**config.mk**
```make
export PLATFORM = asap7
export DESIGN_NAME = rr_stream_arbiter
export DESIGN_NICKNAME = d
export VERILOG_FILES = /design/src/rtl/rr_stream_arbiter.sv
export SDC_FILE = /design/constraint.sdc
export NUM_CORES = 1
export LEC_CHECK = 0
export BUFFER_PORTS_ARGS = -buffer_cell BUFx4_ASAP7_75t_R
export CAP_MARGIN = 20
export CORE_UTILIZATION = 43
export CORNER = BC
export CTS_CLUSTER_DIAMETER = 20
export DETAILED_ROUTE_END_ITERATION = 10
export GPL_TIMING_DRIVEN = 0
export PLACE_DENSITY = 0.8
export SYNTH_ARGS = -nofsm -noshare
export SYNTH_HDL_FRONTEND = slang
export SYNTH_SLANG_ARGS = --single-unit
```
**constraint.sdc**
```tcl
# times in ps, capacitances in fF
create_clock -name clk -period 180 [get_ports clk]
set_clock_uncertainty 5 [all_clocks]
set_input_delay 18 -clock clk [delete_from_list [all_inputs] [get_ports clk]]
set_output_delay 18 -clock clk [all_outputs]
set_load 5 [all_outputs]
```
**src/rtl/rr_stream_arbiter.sv**
```systemverilog
// rtl/rr_stream_arbiter.sv - N-to-1 round-robin valid/ready arbiter with a registered output slot
module rr_stream_arbiter #(
    parameter int WIDTH = 32,
    parameter int N = 4,
    localparam int IDW = $clog2(N)
) (
    input  logic                 clk,
    input  logic                 rst,
    input  logic [N*WIDTH-1:0]   data_in,
    input  logic [N-1:0]         valid_up_in,
    output logic [N-1:0]         ready_up_out,
    output logic [WIDTH-1:0]     data_out,
    output logic                 valid_down_out,
    input  logic                 ready_down_in,
    output logic [IDW-1:0]       grant_id_out
);

    // Output slot and rotating priority pointer
    logic [WIDTH-1:0] r_data;
    logic             r_valid;
    logic [IDW-1:0]   r_grant;
    logic [IDW-1:0]   r_ptr;

    logic             w_can_load;
    logic             w_found;
    logic [IDW-1:0]   w_winner;
    logic [WIDTH-1:0] w_win_data;
    logic             w_up_xfer;
    logic             w_down_xfer;

    // Index reached by stepping 'step' places past 'base', wrapping at N.
    // Works for any N, not only powers of two.
    function automatic logic [IDW-1:0] f_wrap_idx(input logic [IDW-1:0] base, input int step);
        int s;
        s = int'(base) + step;
        if (s >= N) begin
            s = s - N;
        end
        return s[IDW-1:0];
    endfunction

    // The slot can accept a word when empty or when it drains this cycle
    always_comb begin
        w_can_load = !r_valid || ready_down_in;
    end

    // Scan from the farthest offset back to ptr+1 so the nearest valid requester wins
    always_comb begin
        w_found  = 1'b0;
        w_winner = '0;
        for (int k = N; k >= 1; k--) begin
            if (valid_up_in[f_wrap_idx(r_ptr, k)]) begin
                w_found  = 1'b1;
                w_winner = f_wrap_idx(r_ptr, k);
            end
        end
    end

    // Select the winning lane's data word
    always_comb begin
        w_win_data = data_in[int'(w_winner)*WIDTH +: WIDTH];
    end

    // Ready goes only to the winner; held low while reset is asserted
    always_comb begin
        ready_up_out = '0;
        if (w_found && !rst) begin
            ready_up_out[w_winner] = w_can_load;
        end
    end

    // Transfer strobes; winner existence already implies its valid is high
    always_comb begin
        w_up_xfer   = w_found && w_can_load;
        w_down_xfer = r_valid && ready_down_in;
    end

    // Slot load/drain and pointer update; ptr moves only on an accepted word
    always_ff @(posedge clk or posedge rst) begin
        if (rst) begin
            r_data  <= '0;
            r_valid <= 1'b0;
            r_grant <= '0;
            r_ptr   <= IDW'(N - 1);
        end else begin
            if (w_up_xfer) begin
                r_data  <= w_win_data;
                r_valid <= 1'b1;
                r_grant <= w_winner;
                r_ptr   <= w_winner;
            end else if (w_down_xfer) begin
                r_valid <= 1'b0;
            end
        end
    end

    assign data_out       = r_data;
    assign valid_down_out = r_valid;
    assign grant_id_out   = r_grant;

endmodule

```
==> results of run 1 <==
## worst min path at each step
stage	endpoint	from
after floorplan	valid_down_out$_DFFE_PP0P_	valid_up_in[0]
after global placement	grant_id_out[1]$_DFFE_PP0P_	grant_id_out[1]$_DFFE_PP0P_
after detailed placement	grant_id_out[1]$_DFFE_PP0P_	grant_id_out[1]$_DFFE_PP0P_
after CTS	valid_down_out$_DFFE_PP0P_	ready_down_in
after global routing	valid_down_out$_DFFE_PP0P_	ready_down_in
final	valid_down_out$_DFFE_PP0P_	ready_down_in
## timing repair
item,CTS,global route
resized for setup,62,8
gates cloned,2,2
endpoints found under the setup margin,40,40
setup buffers,24,5
pin swaps,64,7
endpoints found under the hold margin,12,0
hold buffers,2,0
## through the flow
step	power [mW]	setup slack, ps	std cells
6_report	1.86	-56.1	624
5_1_grt	1.91	-62.8	624
4_1_cts	1.82	-55.9	618
3_5_place_dp	1.50	-44.5	582
3_3_place_gp	1.49	-43.3	580
2_1_floorplan	1.17	-22.1	339
## cell usage after synthesis (2+ instances only)
library cell,instances
AND3x1,46
INVx1,42
DFFASRHQNx1,37
AO221x1,32
OA22x2,32
OR2x2,23
NAND2x1,21
AOI21x1,13
BUFx2,12
BUFx6f,9
NOR2x1,5
OA21x2,5
AND2x2,4
BUFx4f,4
AO21x1,3
OAI21x1,3
OR3x1,3
BUFx12f,2
## power breakdown
group | switching [mW] | internal [mW] | total (mW)
registers | 0.0279 | 0.403 | 0.431
logic | 0.575 | 0.691 | 1.27
clock network | 0.102 | 0.0586 | 0.160
total | 0.705 | 1.15 | 1.86
## registers in the layout, summed over array words and instances (netlist names)
register / count
data_out: 32
grant_id_out: 2
r_ptr: 2
valid_down_out: 1
## per-layer routing
| layer | global-route usage, % | part of all wire [%] |
|---|---|---|
| M3 | 24.0 | 45 |
| M7 | 0 | 0 |
| M5 | 5.48 | 8.3 |
| M2 | 23.6 | 32 |
| M6 | 0 | 0 |
| M4 | 4.47 | 14 |
## cell type report
type | count | area [um^2]
Sequential cell | 37 | 14.0
Tap cell | 70 | 2.04
Multi-Input combinational cell | 196 | 22.6
Inverter | 42 | 1.84
Buffer | 28 | 4.14
Clock buffer | 8 | 0.583
Timing Repair Buffer | 206 | 21.8
Tie cell | 37 | 1.62
Fill cell | 493 | 22.7
## worst max-delay path, cell delays in order (launching register included)
cell and delay [ps]:
DFFASRHQNx1 45, BUFx6f 16, NAND2x1 7, OA211x2 28
OAI21x1 15, BUFx6f 17, BUFx12f 11, AND3x2 20
BUFx6f 14
## cell families after synthesis
family	after synthesis	synth area share (%)
simple gates	105	22.8
compound gates	90	30.1
buf+inv	70	12.5
flops	37	34.4
other cells	1	0.107
==> results summary, run 1 <==
174 I/O pins were placed. The relative slew slack came out at 74.2%. The flow ran to the end, but the final reports show violations.

The area of the placeable core is 91.3 um^2. In this run the static leakage power is 40.7 nW. The initial DRC count is 154. The share of the cycle needed by the critical path after routing is 131%. The startpoint of the worst register-to-register path is r_ptr[0]$_DFFE_PP1P_. The slack of the worst reg-to-reg path is -55 ps. The vias after detailed routing came out at 4136. Input and output buffers added on the ports amount to 171.

The setup TNS after final layout came out at -1841 ps. TritonCTS built the clock tree. Summed over all nets, wire length on M4 after detailed routing comes to 187 um. The tightest hold margin is 2.59 ps.

The placer's final routability congestion estimate came out at 0.539. The min-delay analysis places its worst path in the category in -> reg. The critical path ends at ready_up_out[1]. Tracing the worst setup path back leads to its startpoint at r_ptr[0]$_DFFE_PP1P_. In this run the critical register-to-register path is captured at data_out[7]$_DFFE_PP0P_. The routed wire length is 1350 um. The final reports fail on setup timing. The starting density of the core is 44.6%. The number of slew-limit violations in the final report is 0. The antenna violation net count after detailed routing came out at 0. The maximum clock rate came out at 4230 MHz. The gate count of the mapped netlist came out at 303. The horizontal extent of the die came out at 11.7 um. The clock net sink count is 37. The fraction of final layout cells sized beyond drive strength 1 is 58.3%. For this block, wires on M2 add up to 434 um.

Among all flip-flop cells after synthesis, the most frequent one is DFFASRHQNx1. Summed over all instances, the cell type with the most area after synthesis is DFFASRHQNx1. The number of placement rows is 35. The setup path with the least slack is of type reg -> out. The total grt overflow came out at 0.

The proportion of synthesized flip-flops having asynchronous set or reset is 100%. The mean routed wirelength per cell is 2.16 um. The register bit count reported by yosys is 37. STA classifies the critical path startpoint as a flip-flop. In this run the worst path has a maximum fanout of 5. The standard cell area after detailed placement came out at 62.3 um^2. In this run, distinct cell masters in the synthesized netlist total 25. Clock-pin slew was measured on the worst setup and hold paths at 26 ps. The per-cell via count in the routed design came out at 6.63. The via count of the first global-routing pass came out at 4111. The synthesized design devotes to its leading area cell type 34.4% of total area. The clock latency of the later-clocked register in the worst-skew pair came out at 39 ps. The maximum number of pins on one net before global-route repair came out at 15. The peak supply drop is 8.27 mV. The number of hold violations in the final report came to 0. Global routing used 11.7% of the available tracks.

In the layout the commonest cells are BUFx4 (168), AND3x1 (45), INVx1 (42). For the finished layout, the period the worst path requires is 236 ps. The post-synthesis instance area is 40.8 um^2. The library cell used most frequently in the layout, excluding fill and tap cells, is BUFx4.

Measured on the finished design, the core utilization comes to 75.1%. At the pin with the least slew margin, the transition time is 82.4 ps. Setup violations remaining at the end of the flow were counted as 40.

The number of antenna diodes in the final layout is 0. The maximum number of buffers from clock root to sink came out at 2. The power density over cell area came out at 27100 nW/um^2. Across the run, the number of max-cap violations was 0. The required time of the worst setup path is 157 ps. The mean post-synth cell area is 0.135 um^2. Ranked by total cell area, the synthesized netlist is headed by DFFASRHQNx1 (34%), AO221x1 (11%), OA22x2 (11%), AND3x1 (9.9%), OR2x2 (4.9%). The first-pass GRT wire length is 2020 um.

The final net count came out at 688. The sort of element at the end of the critical path is an output port. The die height is 11.7 um.

The root buffer cell chosen for the clock tree is BUFx2. The post-DP HPWL came out at 986 um. The number of warnings reported in the yosys synthesis log is 1. The area growth from synthesis to layout came out at 68.3%. The number of clock buffers added by TritonCTS is 5. The worst hold path was traced through 3 stages. Setup repair after global routing could not meet its margin everywhere. The depth of the CTS H-tree came out at 2. The number of cells on the worst reg-to-reg path is 11. The sequential area share after synthesis is 34.4%. The number of detailed-route iterations in the first pass came out at 4. In the post-route analysis, the smallest setup slack over all paths is -56.1 ps.

The M3 wirelength from detailed routing came out at 612 um. The post-route standard cell area excluding fillers came out at 68.6 um^2. Data arrives at the worst endpoint at 213 ps.

The die covers 138 um^2. The remaining routing DRC violations is 0.
No activity file was read; power rests on OpenSTA's default activity.
==> run 2: changes to the inputs <==
CORE_UTILIZATION = 30   (was 43)
PLACE_DENSITY = not set   (was 0.8)
==> results summary, run 2 (synthesis results as in run 1) <==
The filler-free cell count of the finished design came out at 633. The kind of cell with the highest combined delay along the critical path is buffers and inverters. The maximum clock rate came out at 4230 MHz. Traced cell by cell, the critical path runs through BUFx6f -> AOI21x1 -> OA21x2 -> OR3x2 -> BUFx6f -> BUFx12f -> AND3x4 -> BUFx6f. The wire-length estimate of the detail-placed layout is 1060 um.

The highest metal layer with signal wires is M5. The number of buffers created by CTS came out at 5. The number of slew-limit violations in the final report came out at 0. The vias after detailed routing came out at 4088. The minimum clock period is 236 ps. The standard cell area after detailed placement is 62.6 um^2. The port buffer count is 171. The fraction of final layout cells sized beyond drive strength 1 is 57.6%.

Final hold analysis gives a worst-case slack of 1.28 ps. Setup repair after global routing could not meet its margin everywhere. Across the VDD grid, the largest voltage drop is 7.67 mV. The final reports fail on setup timing. The routed wire length came out at 1440 um. After the last flow step, the layout net total stands at 684. The total grt overflow is 0. The relative slew slack came out at 58.8%. The critical path in this run is classified as reg -> out. The worst stage delay on the critical path came out at 44 ps. The floorplan step set the die width to 13.7 um. The per-cell via count in the routed design is 6.46. The top cell types in the final layout, fill and taps aside, are BUFx4 (172), AND3x1 (45), INVx1 (42). The type of the worst min-delay path is in -> reg. The number of antenna cells inserted came out at 0. The required time of the worst setup path is 157 ps. Across all setup checks in the final design, the least slack found is -56.4 ps. The routed length on M2 came out at 541 um.

The area growth from synthesis to layout came out at 69.1%. The starting density of the core came out at 31.0%. The flip-flop count of the largest register, all copies and words added is 32. The amount of wire on M4 after detailed routing is 138 um. Of the total power, the clock network draws 10.7%. Of the total power, the share spent switching nets is 37.1%. TritonCTS built the clock tree. The maximum number of buffers from clock root to sink is 2. The highest net fanout along the worst path is 6. After clock tree synthesis, the clock-pin slew on the worst setup and hold paths is 17 ps. The instance count after placement with tap cells included is 595. For this run, design rule violations remaining after detail routing come to 0. The internal power component is 1.19 mW. The power density over cell area is 27400 nW/um^2. The number of hold violations in the final report was 0. The placer's final routability congestion estimate came out at 0.553. The type of origin of the critical path is a flip-flop. The worst hold path begins at ready_down_in. The slowest stage of the critical path is the DFFASRHQNx1 cell. The worst register-to-register path begins at r_ptr[0]$_DFFE_PP1P_. The maximum number of pins on one net before global-route repair is 21.

The library cell used most frequently in the layout, excluding fill and tap cells, is BUFx4. The first-pass GRT wire length is 2120 um. The setup violation total in the final timing report is 40. The combined global-route utilization of all metal layers came out at 9.35%. The initial DRC count came out at 128. The combined buffer and inverter count along the critical path is 4. The total power of the final layout is 1.89 mW. The combinational group share of total power came out at 66.5%. At the pin with the least slew margin, the transition time is 132 ps. The I/O pin total came out at 174.

The total leakage power is 40.7 nW. Once detail routing completed, the nets flagged for antenna violations numbered 0. The M3 wirelength from detailed routing came out at 638 um. The switching power of the nets came out at 703 uW. The number of max-cap violations came out at 0. The mean routed wirelength per cell is 2.27 um. The depth of the CTS H-tree came out at 2. The arrival time at the worst endpoint came out at 213 ps. Among the stages of the critical path, the cell type that occurs most often is BUFx6f. The floorplan step set the die height to 13.7 um. The number of placement rows is 42. The worst setup path startpoint is r_ptr[0]$_DFFE_PP1P_.

In this run the clock root is driven by a BUFx4. The total die area came out at 187 um^2. The proportion of power drawn by flip-flops and latches came out at 22.8%.

Clock latency on the worst-skew pair, taken at its later pin, is 42 ps. The number of detailed-route iterations in the first pass is 3. The share of the cycle needed by the critical path after routing is 131%. The run finished, with violations left. The area of the placeable core came out at 132 um^2. The post-route standard cell area excluding fillers is 69.0 um^2. The worst setup path is captured at an output port. The clock net sink count is 37. The via count of the first global-routing pass came to 4103.
run 2: changes by cell type in the layout (fill, tap and decap cells not counted), sizes merged:
| cell | previous run | this run |
|---|---|---|
| BUF | 242 | 237 |
run 2: power groups by stage:
stage          clock network [mW]  registers, mW  logic, mW
2_1_floorplan                   0          0.438      0.730
3_3_place_gp                    0          0.441       1.06
3_5_place_dp                    0          0.440       1.07
4_1_cts                     0.208          0.432       1.22
5_1_grt                     0.218          0.434       1.31
6_report                    0.203          0.431       1.26
run 2: routing by layer:
metal  vias to the layer above  GRT usage, %
M7                           -             0
M6                           0             0
M5                           0          4.52
M4                         106          2.89
M3                         296          18.2
M2                        2155          20.3
M1                        1531             -
run 2: path summary, 6_finish.rpt:
check / end / slack (ps) / cells after the start
min in group asynchronous: data_out[1]$_DFFE_PP0P_ / 7 / 2
max in group asynchronous: data_out[14]$_DFFE_PP0P_ / 99 / 3
hold / removal: valid_down_out$_DFFE_PP0P_ / 1 / 3
hold reg to reg: grant_id_out[1]$_DFFE_PP0P_ / 34 / 1
setup reg to reg: data_out[5]$_DFFE_PP0P_ / -43 / 10
setup / recovery: ready_up_out[1] / -56 / 8
run 2: area by class of cell:
cell class              instances  area [um^2]
plain buffers                  28         4.34
clock buffers                   7        0.758
fillers                       733         62.7
inverters                      42         1.84
multi-input cells             196         22.5
flip-flops and latches         37         14.0
well taps                      84         2.45
tie cells                      37         1.62
repair buffers                202         21.4
run 2: worst reg2reg max path: stages, from the launching register on:
cell	delay, ps
DFFASRHQNx1	44
BUFx6f	18
AOI21x1	11
OA21x2	17
OR3x2	16
BUFx3	19
BUFx12f	16
BUFx12f	16
AND3x1	19
OR2x2	14
OA22x2	16
run 2: what timing repair did:
action,4_1_cts,5_1_grt
setup buffers,21,6
cloned,4,2
resized for setup,50,18
hold endpoints to repair,1,0
endpoints found under the setup margin,40,40
hold buffers,1,0
pin swaps,26,6
run 2: metrics by stage:
step,worst slack (ps),utilization (%),setup TNS [ps]
after floorplan,-22.1,-,-723
after global placement,-45.8,47.4,-1231
after detailed placement,-46.0,47.6,-1257
after CTS,-56.9,51.5,-1719
after global routing,-62.5,52.4,-1751
final,-56.4,52.4,-1516
==> run 3: changes to the inputs <==
ABC_AREA = 1   (was not set)
==> results summary, run 3 <==
The flow ran to the end, but the final reports show violations. The checks that failed: hold timing, setup timing. The tightest hold path in the finished design has a slack of -1.34 ps. The slack of the worst reg-to-reg path came out at -96 ps. The type of the worst min-delay path is in -> async.

The via count of the first global-routing pass came out at 5653. Of all nets on the critical path, the largest fanout is 10. The initial DRC count is 45. In the post-synthesis netlist, the cell with the most instances is OAI21x1. The sequential area share after synthesis is 25.1%. The number of library cell types mapped by synthesis came out at 25.

Dividing the detail-routed wire length by the instance count gives 1.95 um. The combined buffer and inverter count along the critical path came out at 5. The depth of the CTS H-tree came out at 2. Dividing the synthesized area by the synthesized cell count gives 0.120 um^2. The maximum clock rate is 3400 MHz. The share of the cycle needed by the critical path after routing came out at 163%. In the layout the commonest cells are BUFx4 (174), OAI21x1 (136), BUFx2 (125).

Measured along the x axis, the die boundary spans 15.7 um. The worst stage delay on the critical path came out at 48 ps. The routed length on M2 is 704 um.

By instance count, the cell type seen most on the critical path is BUFx6f. The maximum number of buffers from clock root to sink came out at 2. The number of detailed-route iterations in the first pass came out at 3. For this run, the number of Yosys warnings is 1.

The die is 15.7 um tall. The post-synthesis instance area is 55.9 um^2. The flip-flop count of the largest register, all copies and words added is 32. The placer's final routability congestion estimate is 0.582. Leaving out fill and tap cells, the most frequent cell in the layout is BUFx4. The number of hold violations in the final report is 3. The standard cell area after detailed placement came out at 79.7 um^2. The path depth of the worst reg2reg path is 16. The number of max-cap violations came out at 0.

The routed wire length is 1850 um. The post-DP HPWL came out at 1380 um. The area growth from synthesis to layout is 72.9%. The highest layer touched by signal routing is M5. The clock tree from TritonCTS is built.

The M3 wirelength from detailed routing is 884 um. Across all layers, the routed design uses 5636 vias. The tree built by TritonCTS fans out to 37 sinks. 174 I/O pins were placed. The relative slew slack came out at 62.9%. OAI21x1 takes more of the synthesized area than any other cell. The proportion of synthesized flip-flops having asynchronous set or reset came out at 100%. The combined global-route utilization of all metal layers is 9.38%. The die covers 245 um^2. At the worst endpoint, the required time is 157 ps. The first-pass GRT wire length came out at 2920 um.

The number of antenna cells inserted came out at 0. The startpoint-to-endpoint class of the critical path is reg -> out. Ranked by total cell area, the synthesized netlist is headed by OAI21x1 (28%), DFFASRHQNx1 (25%), AOI21x1 (16%), NAND2x1 (9.4%), NOR2x1 (5.5%).

The transition time at the pin with the least slew margin came out at 119 ps. The most used flip-flop cell after synthesis is DFFASRHQNx1. STA classifies the critical path startpoint as a flip-flop. The root buffer cell chosen for the clock tree is BUFx4. After clock tree synthesis, the clock-pin slew on the worst setup and hold paths is 16 ps.

The minimum clock period is 294 ps. The floorplan step defined a core boundary enclosing 184 um^2. The starting density of the core is 30.5%. The final net count is 984.

The number of slew-limit violations in the final report is 0. After synthesis the netlist holds a flip-flop and latch count of 37. The worst setup path is captured at an output port. The largest delay contributor family on the critical path is simple AND/OR/NAND/NOR gates. The number of placement rows came out at 50.

The total grt overflow is 0. Walking the worst path, the cells encountered are BUFx6f -> INVx6 -> NAND2x1 -> AND2x2 -> AND2x4 -> NAND3x1 -> OA21x2 -> BUFx6f -> BUFx12f -> AND4x2 -> BUFx6f. Data arrives at the worst endpoint at 271 ps. The post-route worst setup slack came out at -114 ps. In this run, CTS created clock tree buffers numbering 5. The maximum number of pins on one net before global-route repair came out at 18.

At the later pin of the worst-skew pair, clock insertion delay measures 43 ps. The final-layout fill cell count is 951. By count the netlist is led by OAI21x1 (136), AOI21x1 (78), NAND2x1 (60). The antenna violation net count after detailed routing is 0. In the final layout, the share of cells above drive strength 1 is 48.8%.

The endpoint of the worst register-to-register path is data_out[30]$_DFFE_PP0P_. The setup violation total in the final timing report came out at 41. In the routed design, unresolved DRC markers number 0. After routing the design area is 96.7 um^2. Setup repair after global routing could not meet its margin everywhere. In this run the critical register-to-register path is launched from r_ptr[0]$_DFFE_PP1P_. The per-cell via count in the routed design is 5.94.

The port buffer count is 173. The amount of wire on M4 after detailed routing is 181 um. The gate count of the mapped netlist came out at 467.

The library cell contributing the largest single delay on the critical path is DFFASRHQNx1. The synthesized design devotes to its leading area cell type 28.4% of total area.
[run 3: changes by cell type after synthesis, moves of 15 or more]
cell | previous run | this run
INVx1 | 42 | 57
AO221x1 | 32 | 0
NOR2x1 | 5 | 35
OR2x2 | 23 | 0
OAI21x1 | 3 | 136
OA22x2 | 32 | 0
AOI21x1 | 13 | 78
NAND2x1 | 21 | 60
AND3x1 | 46 | 1
[run 3: stage by stage]
stage	TNS, ps	setup slack (ps)	std cells	hold WS [ps]	utilization, %
after detailed placement	-3301	-113	778	26.0	43.4
after global placement	-3213	-113	776	25.6	43.2
after CTS	-3592	-118	931	0.00713	51.3
final	-3486	-114	949	-1.34	52.7
after global routing	-3904	-123	949	0.0632	52.7
after floorplan	-2368	-76.0	503	8.58	-
[run 3: repair_timing]
item / 4_1_cts / 5_1_grt
resized for setup: 66 / 29
setup buffers: 24 / 11
endpoints found under the hold margin: 31 / 5
hold buffers: 116 / 7
cloned: 6 / 0
endpoints found under the setup margin: 41 / 41
pin swaps: 13 / 8
[run 3: final cells by class]
| type | instances | area (um^2) | area share (%) |
|---|---|---|---|
| buffer | 37 | 5.80 | 6.00 |
| clock buffer | 7 | 0.758 | 0.784 |
| inverter | 59 | 2.73 | 2.82 |
| multi-input combinational | 333 | 37.0 | 38.3 |
| sequential | 37 | 14.0 | 14.5 |
| tap | 100 | 2.92 | 3.01 |
| tie | 37 | 1.62 | 1.67 |
| timing repair buffer | 339 | 31.9 | 33.0 |
[run 3: worst register-to-register path, stage by stage, from the launching register on]
cell,delay [ps]
DFFASRHQNx1,48
BUFx6f,20
NAND2x1,15
INVx1,10
NOR2x1,13
NOR2x1,11
NOR2x1,11
OAI21x1,10
NAND2x2,15
BUFx6f,16
BUFx3,15
BUFx12f,14
OAI21x1,13
BUFx6f,19
NOR2x1,11
AOI21x1,9
AOI21x1,9
[run 3: how the worst max path moves through the flow]
stage,start,end,slack (ps),depth (start not counted)
after detailed placement,r_ptr[0]$_DFFE_PP1P_,ready_up_out[1],-113,13
after CTS,r_ptr[0]$_DFFE_PP1P_,ready_up_out[3],-118,13
after global placement,r_ptr[0]$_DFFE_PP1P_,ready_up_out[1],-113,13
final,r_ptr[0]$_DFFE_PP1P_,ready_up_out[2],-114,11
after global routing,r_ptr[0]$_DFFE_PP1P_,ready_up_out[0],-123,12
after floorplan,r_ptr[0]$_DFFE_PP1P_,ready_up_out[1],-76,12
[run 3: metal layers]
layer	vias up	global-route usage (%)
M1	2255	-
M2	2976	20.3
M3	323	18.8
M4	82	3.93
M5	0	2.63
M6	0	0
M7	-	0
[run 3: kinds of logic after synthesis]
group | share of synthesized area [%]
compound gates | 45.4
simple gates | 18.7
buf+inv | 10.2
flops | 25.1
xor+xnor | 0.573
other cells | 0.0782
Power of run 3 is left out: the tool's default activity adds up to more than one toggle a clock period on the data nets, which glitch-free logic cannot reach.
